--- src/rtl/fetch_unit.sv ---
// Instruction-fetch sequencer feeding the IR register: holds the PC, runs a
// req/ready word read per instruction and pulses IR_Load once per fetched word.
module fetch_unit #(
  parameter int unsigned       ADDR_W   = 32,
  parameter int unsigned       DATA_W   = 32,
  parameter logic [ADDR_W-1:0] RESET_PC = '0,
  parameter int unsigned       PC_STEP  = 4
) (
  input  logic              Clk,
  input  logic              Reset,
  input  logic              Stall,
  input  logic              BranchValid,
  input  logic [ADDR_W-1:0] BranchTarget,
  output logic              MemReq,
  output logic [ADDR_W-1:0] MemAddr,
  input  logic              MemReady,
  input  logic [DATA_W-1:0] MemData,
  output logic [DATA_W-1:0] IR_In,
  output logic              IR_Load,
  output logic [ADDR_W-1:0] FetchPC,
  output logic [ADDR_W-1:0] PC
);

  typedef enum logic [1:0] {IDLE, REQ, LOAD, HOLD} state_t;

  state_t            state, state_nx;
  logic [ADDR_W-1:0] pc_q, pc_d;
  logic [ADDR_W-1:0] addr_q, addr_d;
  logic [ADDR_W-1:0] fpc_q, fpc_d;
  logic [ADDR_W-1:0] tgt_q, tgt_d;
  logic [DATA_W-1:0] ir_q, ir_d;
  logic              req_q, req_d;
  logic              load_q, load_d;
  logic              pend_q, pend_d;
  logic [ADDR_W-1:0] eff_pc;
  logic [ADDR_W-1:0] drop_pc;

  assign eff_pc  = BranchValid ? BranchTarget : pc_q;
  assign drop_pc = BranchValid ? BranchTarget : tgt_q;

  always_ff @(posedge Clk) begin
    if (Reset) begin
      state  <= IDLE;
      pc_q   <= RESET_PC;
      addr_q <= '0;
      fpc_q  <= '0;
      tgt_q  <= '0;
      ir_q   <= '0;
      req_q  <= 1'b0;
      load_q <= 1'b0;
      pend_q <= 1'b0;
    end else begin
      state  <= state_nx;
      pc_q   <= pc_d;
      addr_q <= addr_d;
      fpc_q  <= fpc_d;
      tgt_q  <= tgt_d;
      ir_q   <= ir_d;
      req_q  <= req_d;
      load_q <= load_d;
      pend_q <= pend_d;
    end
  end

  // LOAD returns through IDLE so consecutive fetches keep one idle clock
  // between the IR_Load pulse and the next request.
  always_comb begin
    state_nx = state;
    case (state)
      IDLE:    state_nx = Stall ? HOLD : REQ;
      REQ:     if (MemReady) state_nx = (pend_q || BranchValid) ? IDLE : LOAD;
      LOAD:    state_nx = Stall ? HOLD : IDLE;
      HOLD:    state_nx = Stall ? HOLD : REQ;
      default: state_nx = IDLE;
    endcase
  end

  always_comb begin
    pc_d   = pc_q;
    addr_d = addr_q;
    fpc_d  = fpc_q;
    tgt_d  = tgt_q;
    ir_d   = ir_q;
    pend_d = pend_q;
    req_d  = 1'b0;
    load_d = 1'b0;
    case (state)
      REQ: begin
        req_d = 1'b1;
        if (!MemReady) begin
          if (BranchValid) begin
            pend_d = 1'b1;
            tgt_d  = BranchTarget;
          end
        end else if (pend_q || BranchValid) begin
          req_d  = 1'b0;
          pc_d   = drop_pc;
          pend_d = 1'b0;
        end else begin
          req_d  = 1'b0;
          ir_d   = MemData;
          fpc_d  = addr_q;
          load_d = 1'b1;
          pc_d   = pc_q + ADDR_W'(PC_STEP);
        end
      end
      default: begin
        pc_d = eff_pc;
        if (state_nx == REQ) begin
          req_d  = 1'b1;
          addr_d = eff_pc;
        end
      end
    endcase
  end

  assign MemReq  = req_q;
  assign MemAddr = addr_q;
  assign IR_In   = ir_q;
  assign IR_Load = load_q;
  assign FetchPC = fpc_q;
  assign PC      = pc_q;

endmodule

--- config.mk ---
export PLATFORM = ihp-sg13g2
export DESIGN_NAME = fetch_unit
export DESIGN_NICKNAME = d
export VERILOG_FILES = /design/src/rtl/fetch_unit.sv
export SDC_FILE = /design/constraint.sdc
export NUM_CORES = 1
export LEC_CHECK = 0
export BUFFER_PORTS_ARGS = -buffer_cell sg13g2_buf_1
export CAP_MARGIN = 20
export CORE_MARGIN = 18
export CORE_UTILIZATION = 50
export CTS_CLUSTER_DIAMETER = 40
export DETAILED_ROUTE_END_ITERATION = 7
export HOLD_SLACK_MARGIN = 0.15
export PLACE_DENSITY = 0.73
export SLEW_MARGIN = 40
export SYNTH_ARGS = -nofsm -noshare
export SYNTH_HDL_FRONTEND = slang
export SYNTH_SLANG_ARGS = --single-unit
--- constraint.sdc ---
create_clock -name Clk -period 4.1 [get_ports Clk]
set_input_delay 0.82 -clock Clk [delete_from_list [all_inputs] [get_ports Clk]]
set_output_delay 0.82 -clock Clk [all_outputs]
set_load 0.02 [all_outputs]
Word-level counts from Yosys, hierarchy flattened --
Cells that the tools add are included.
Cells by class: add/sub/neg operators 1, equal/unequal tests 6, mux-type cells 17, bitwise operators 3, reduce and logical (&&, ||, !) cells 9
Operator list (number):
- 32-bit 2-to-1 mux | 5
- 32-bit by 3-bit adder with 32-bit output (second input constant) | 1
- 2-bit 2-to-1 mux | 4
- 1-bit 2-to-1 mux | 7
- 2-bit one-hot mux with 3 select lines | 1
- 3-bit AND reduction | 2
- 2-bit by 1-bit == test with 1-bit output (second input constant) | 2
- 2-bit == test (second input constant) | 2
- 2-bit AND reduction | 2
- 1-bit inverter | 3
- 3-bit OR reduction | 1
- 2-bit zero test | 1
- 2-bit by 1-bit inequality test with 1-bit output (second input constant) | 1
- 2-bit inequality test (second input constant) | 1
- 2-bit nonzero test | 1
- 2-bit OR reduction | 1
- 1-bit logical OR | 1
Storage, ports and cells: register bits after elaboration 165, input bits 69, output and inout port bits 130, logic and storage cells 45

Logic depth before layout (Yosys ltp) --
Gate-level depths: netlist (run 1).
word-level depth 7, gate-level depth with buffers 10, mapped depth without buffers 5

Worst setup path after synthesis (run 1) --
No wires, ideal clock.
kind input port to flip-flop, from input BranchValid, to register fpc_q[17] (netlist: FetchPC[17]), setup time 0.126 ns, data arrival time 1.713 ns, data required time 3.974 ns, slack 2.261 ns, stages on the path 10, path buffers 5, cell sequence buf_2 > or2_1 > buf_1 > nand2b_1 > buf_1 > nor2_1 > buf_2 > buf_2 > nand2_1 > a21oi_1
Between the ends: word-level cells in the longest chain between the ends 3
Ends and longest elaborated chain:
- start: declaration | RTL line 12 | input logic BranchValid,
- 1-bit logical OR | RTL line 95 | end else if (pend_q || BranchValid) begin
- 1-bit inverter (no line)
- 3-bit AND reduction (no line)
- end signal: assignment | RTL line 56 | fpc_q <= fpc_d;
- end: declaration | RTL line 29 | logic [ADDR_W-1:0] fpc_q, fpc_d;
No other way between the ends. A chain may end at the register's enable or synchronous reset.

Final worst setup path (run 1) --
from input BranchValid, to register ir_q[29] (netlist: IR_In[29])
Between the ends: word-level cells in the longest chain between the ends 3
Ends and longest elaborated chain:
- 1-bit logical OR | RTL line 95
- 1-bit inverter (no line)
- 3-bit AND reduction (no line)
- end signal: assignment | RTL line 58 | ir_q <= ir_d;
- end: declaration | RTL line 31 | logic [DATA_W-1:0] ir_q, ir_d;
No other way between the ends.

==> results of run 1 <==
per-layer routing:
layer   GRT usage, %  up-vias
Metal4        0.0969        8
Metal2          28.8     3914
Metal3          17.6      242
Metal5             0        -
Metal1             -     4394
final timing paths:
path | start | endpoint | slack, ns | depth (start not counted)
setup / recovery | BranchValid | IR_In[29]$_SDFFE_PP0P_ | 1.99 | 9
hold / removal | IR_In[28]$_SDFFE_PP0P_ | IR_In[28]$_SDFFE_PP0P_ | 0.29 | 2
setup reg to reg | state[0]$_SDFF_PP0_ | IR_In[29]$_SDFFE_PP0P_ | 2.10 | 9
hold reg to reg | IR_In[28]$_SDFFE_PP0P_ | IR_In[28]$_SDFFE_PP0P_ | 0.29 | 2
state kept, by name, summed over array words and instances (netlist names):
name     count
MemAddr     32
MemReq       1
PC          32
tgt_q       32
IR_Load      1
FetchPC     32
IR_In       32
pend_q       1
state        2
metrics by stage:
stage | instance area (sq um) | hold WS, ns
3_5_place_dp | 18500 | 0.289
3_3_place_gp | 18500 | 0.283
4_1_cts | 20000 | 0.296
5_1_grt | 20000 | 0.306
6_report | 20000 | 0.292
2_1_floorplan | 17000 | 0.276
worst reg2reg max path: cells and delay by family (launching register included):
family,cells,stage delay [ns]
and+or+nand+nor,4,0.76
DFF,1,0.19
AOI/OAI and AO/OA,1,0.08
buffers and inverters,4,0.84
cells in the mapped netlist:
master    instances  area [sq um]
nand3_1          43           390
a21oi_1         148          1340
nor4_1            3          32.7
and4_1           11           160
nand3b_1         14           178
o21ai_1          77           699
buf_2            10          90.7
and3_1            6          76.2
or4_1             3          43.5
a22oi_1           2          21.7
or2_1             5          45.4
buf_1            86           624
nor2_1           53           385
nor3_1           18           163
buf_4             2          29.0
and2_1           31           281
nor4_2            2          43.5
nand2_1         262          1900
nor2b_1           5          45.4
a221oi_1         23           334
nand4_1           9          98.0
nand2b_1         12           109
buf_8             2          47.2
tiehi             1          7.26
a21o_1           23           292
mux2_1            7           127
inv_1            27           147
dfrbpq_1        165          8080
layout make-up:
class / instances / area [sq um] / area share (%)
sequential: 165 / 8080 / 40.4
inverter: 27 / 147 / 0.734
multi-input combinational: 757 / 6770 / 33.8
tie: 165 / 1200 / 5.98
clock buffer: 49 / 1500 / 7.52
timing repair buffer: 315 / 2290 / 11.4
clock inverter: 5 / 27.2 / 0.136
logic make-up after synthesis:
kind of cell | after synthesis | share of synthesized area, %
flops | 165 | 51.2
other cells | 1 | 0.0459
simple gates | 477 | 25.0
mux | 7 | 0.804
buf+inv | 127 | 5.94
compound gates | 273 | 17.0
report_power, final:
group	total, W	internal, W	switching, W
Sequential	0.00234	0.00229	0.0000481
Clock	0.00170	0.00116	0.000536
Combinational	0.000391	0.000124	0.000267
Total	0.00443	0.00357	0.000851
==> impl_metrics.py, run 1 <==
metrics = {
    "floorplanning": {
        "n_tap_cell": 0,
        "io_pins": 199,
        "rows": 46,
        "dieHeight_um": 214,
        "core_sq_um": 30800,
        "dieArea_sq_um": 45700,
        "initial_core_util_pct": 51.3,
        "die_w_um": 214,
    },
    "place": {
        "place_inst": 1429,
        "place_congestion": 0.531,
        "dp_worst_setup_slack_ns": 1.60,
        "numPortBuffers": 198,
        "dp.final_hpwl_um": 31100,
    },
    "timing": {
        "fanout_violations": 1,
        "setup_ws_ns": 1.99,
        "max_freq_ghz": 0.474,
        "min_period_ns": 2.11,
        "setup_violations": 0,
        "tns_ns": 0,
        "slew_headroom_pct": 79.6,
        "hold_viol_final": 0,
        "slew_viol_final": 0,
        "rsz0062_at_grt": "no",
        "worst_clock_skew_ns": 0.0144,
        "finalCritPeriodShare_pct": 51.4,
        "worstMarginPinSlew_ns": 0.511,
    },
    "cts": {
        "cts_resized": 0,
        "clock_path_buffers": 3,
        "cts_root_buf": "buf_8",
        "htree_levels": 5,
        "clk_latency_ns": 0.38,
        "cts_tree": "done",
        "ctsHoldBuffers": 0,
        "cts_buffers": 49,
        "clk_pin_slew_ns": 0.02,
        "numClockSinks": 165,
        "cts_setup_buffers": 0,
    },
    "finish": {
        "mostFrequentLayoutCells": "315 x buf_1, 262 x nand2_1, 165 x dfrbpq_1, 165 x tiehi, 148 x a21oi_1",
        "mostFrequentLayoutCell": "buf_1",
        "areaGrowthSynthToFinish_pct": 26.7,
        "nNetsFinal": 1549,
        "instances_no_fill": 1483,
        "n_fill_cell": 1625,
        "diodes": 0,
        "drive_gt1_share_pct": 3.44,
        "final_core_util_pct": 65.0,
    },
    "detailed_routing": {
        "metal2Wirelength_um": 20100,
        "num_vias": 8558,
        "route.antenna.remaining_nets": 0,
        "firstDrtPassIters": 4,
        "finalWirelength_um": 39000,
        "wl_per_cell_um": 26.3,
        "wl_metal3_um": 17500,
        "viasPerCell": 5.77,
        "drt_iter0_drc": 553,
        "wl_metal4_um": 1320,
        "topRoutingLayerUsed": "Metal5",
        "drc": 0,
    },
    "power": {
        "ir_drop_v": 0.0161,
        "powerDensity_nw_per_um2": 221,
        "power_leakage_nw": 762,
        "power_w": 0.00443,
    },
    "global_routing": {
        "grt_max_degree": 17,
        "grt-ovfl-total": 0,
        "grt_pass1_vias": 8574,
        "grt_pass1_wl_um": 59800,
        "antenna_found_initial": 0,
        "grt.total_usage_pct": 11.3,
    },
    "worst_setup_path": {
        "slowest_delay_ns": 0.32,
        "crit_path_end_kind": "register",
        "crit_top_cell": "buf_1",
        "crit_required_ns": 4.34,
        "critPathSlowestCell": "nor2_1",
        "crit_fanout": 8,
        "path_buf_inv": 4,
        "worst_ep_arrival_time_ns": 2.35,
        "crit_path_start_kind": "input pin",
        "critPathKind": "in -> reg",
        "cp_cell_sequence": "buf_1 > or2_1 > nand2b_1 > nor2_1 > buf_1 > buf_1 > buf_1 > nand2_1 > a21oi_1",
        "worst_path_dominant_cell_family": "simple AND/OR/NAND/NOR gates",
    },
    "synth": {
        "synth_seq_cells": 165,
        "syn_area_sq_um": 15800,
        "syn_avg_cell_area_sq_um": 15.0,
        "syn_inst": 1050,
        "ys.warnings.count": 1,
        "ys_seq_area_share_pct": 51.2,
        "synth_cell_type_count": 28,
    },
    "worst_hold_path": {
        "hold_path_class": "reg -> reg",
    },
    "outcome": {
        "outcome": "finished with violations",
        "violations": "max-fanout violations",
    },
    "run": {
        "cap_violations": 0,
    },
}
(Power assumes the default switching activity.)
==> inputs of run 2 (changes only) <==
==> constraint.sdc (replaced) <==
create_clock -name Clk -period 2 [get_ports Clk]
set_input_delay 0.4 -clock Clk [delete_from_list [all_inputs] [get_ports Clk]]
set_output_delay 0.4 -clock Clk [all_outputs]
set_load 0.02 [all_outputs]
==> impl_metrics.py, run 2 (synthesis results as in run 1) <==
metrics = {
    "cts": {
        "clock_path_buffers": 3,
        "htree_levels": 5,
        "cts_buffers": 49,
        "cts_tree": "done",
        "cts_root_buf": "buf_8",
        "clk_pin_slew_ns": 0.03,
        "clk_latency_ns": 0.38,
        "numClockSinks": 165,
        "cts_setup_buffers": 0,
    },
    "worst_setup_path": {
        "slowest_delay_ns": 0.35,
        "crit_required_ns": 2.24,
        "path_buf_inv": 2,
        "cp_cell_sequence": "nand2b_1 > nor2_1 > nand2_1 > buf_2 > buf_2 > nand2_1 > a21oi_1",
        "rr_startpoint": "state[1]$_SDFF_PP0_",
        "crit_path_start_kind": "register",
        "reg2reg_slack_ns": 0.32,
        "worst_ep_arrival_time_ns": 1.92,
        "crit_fanout": 8,
        "critPathKind": "reg -> reg",
        "r2r_cells": 7,
        "critPathSlowestCell": "nor2_1",
        "worst_path_dominant_cell_family": "simple AND/OR/NAND/NOR gates",
        "crit_path_end_kind": "register",
        "reg2reg_to": "tgt_q[4]$_SDFFE_PP0P_",
    },
    "detailed_routing": {
        "finalWirelength_um": 39100,
        "viasPerCell": 5.72,
        "firstDrtPassIters": 5,
        "wl_per_cell_um": 25.9,
        "route.antenna.remaining_nets": 0,
        "drc": 0,
        "num_vias": 8647,
        "wl_metal3_um": 17300,
        "metal2Wirelength_um": 19900,
        "drt_iter0_drc": 526,
        "wl_metal4_um": 1780,
    },
    "power": {
        "powerDensity_nw_per_um2": 447,
        "power_leakage_nw": 742,
        "ir_drop_v": 0.0114,
        "power_w": 0.00911,
    },
    "finish": {
        "mostFrequentLayoutCell": "buf_1",
        "drive_gt1_share_pct": 4.70,
        "instances_no_fill": 1511,
        "n_fill_cell": 1641,
        "mostFrequentLayoutCells": "322 x buf_1, 262 x nand2_1, 165 x dfrbpq_1, 165 x tiehi, 148 x a21oi_1",
        "areaGrowthSynthToFinish_pct": 29.0,
        "nNetsFinal": 1577,
        "diodes": 0,
    },
    "timing": {
        "slew_viol_final": 0,
        "fanout_violations": 1,
        "max_freq_ghz": 0.596,
        "min_period_ns": 1.68,
        "rsz0062_at_grt": "no",
        "tns_ns": 0,
        "worstMarginPinSlew_ns": 0.447,
        "hold_viol_final": 0,
        "finalCritPeriodShare_pct": 83.8,
        "hold_slack_ns": 0.195,
        "worst_clock_skew_ns": 0.0133,
        "slew_headroom_pct": 82.2,
        "setup_violations": 0,
    },
    "outcome": {
        "violations": "max-fanout violations",
        "outcome": "finished with violations",
    },
    "worst_hold_path": {
        "hold_path_class": "in -> reg",
        "hold_path_depth": 3,
        "hold_end": "IR_In[17]$_SDFFE_PP0P_",
        "hold_start": "MemData[17]",
    },
    "floorplanning": {
        "rows": 46,
        "initial_core_util_pct": 51.3,
        "die_w_um": 214,
        "core_sq_um": 30800,
        "n_tap_cell": 0,
        "dieArea_sq_um": 45700,
        "io_pins": 199,
        "dieHeight_um": 214,
    },
    "place": {
        "numPortBuffers": 198,
        "place_congestion": 0.535,
        "place_inst": 1456,
        "dp.final_hpwl_um": 31200,
    },
    "global_routing": {
        "grt_pass1_vias": 8589,
        "grt_pass1_wl_um": 59600,
        "antenna_found_initial": 0,
        "grt-ovfl-total": 0,
        "grt_max_degree": 17,
        "grt.total_usage_pct": 11.4,
    },
    "run": {
        "cap_violations": 0,
    },
}
## run 2: worst max path at each step
stage / start / to / slack [ns] / depth (start not counted)
final: state[1]$_SDFF_PP0_ / tgt_q[4]$_SDFFE_PP0P_ / 0.32 / 7
after global routing: state[1]$_SDFF_PP0_ / tgt_q[4]$_SDFFE_PP0P_ / 0.20 / 7
after CTS: state[1]$_SDFF_PP0_ / tgt_q[4]$_SDFFE_PP0P_ / 0.34 / 7
after detailed placement: BranchValid / PC[30]$_SDFFE_PP0P_ / 0.30 / 8
after global placement: BranchValid / PC[30]$_SDFFE_PP0P_ / 0.31 / 8
after floorplan: BranchValid / FetchPC[17]$_SDFFE_PP0P_ / 0.58 / 10
## run 2: layout make-up
class / count / area (sq um) / share of cell area [%]
clock buffers: 49 / 1500 / 7.38
clock inverters: 5 / 27.2 / 0.134
inverters: 27 / 147 / 0.721
multi-input cells: 757 / 6770 / 33.2
flip-flops and latches: 165 / 8080 / 39.7
tie cells: 165 / 1200 / 5.88
repair buffers: 343 / 2650 / 13.0
## run 2: worst reg2reg max path, stage by stage, from the launching register on
cell      delay (ns)
dfrbpq_1        0.19
nand2b_1        0.24
nor2_1          0.35
nand2_1         0.33
buf_2           0.18
buf_2           0.13
nand2_1         0.06
a21oi_1         0.06
## run 2: where the power goes
group | internal (W) | total [W] | switching (W)
combinational | 0.000288 | 0.000839 | 0.000551
sequential | 0.00469 | 0.00480 | 0.000102
clock | 0.00238 | 0.00348 | 0.00110
total | 0.00736 | 0.00911 | 0.00175
## run 2: layer usage
layer / vias to the layer above / global-route usage, % / part of all wire (%)
Metal1: 4468 / - / -
Metal2: 3915 / 28.4 / 51
Metal3: 260 / 17.8 / 44
Metal4: 4 / 0.504 / 4.6
Metal5: - / 0 / 0.11
## run 2: repair_timing
action	in CTS	in global routing
hold endpoints to repair	0	1
hold buffers	0	1
resized for setup	0	0
## run 2: metrics by stage
step	setup WS (ns)	area, sq um	util, %
3_5_place_dp	0.296	18800	61.1
3_3_place_gp	0.306	18800	61.1
4_1_cts	0.343	20400	66.1
6_report	0.323	20400	66.2
5_1_grt	0.197	20400	66.2
2_1_floorplan	0.581	17000	-
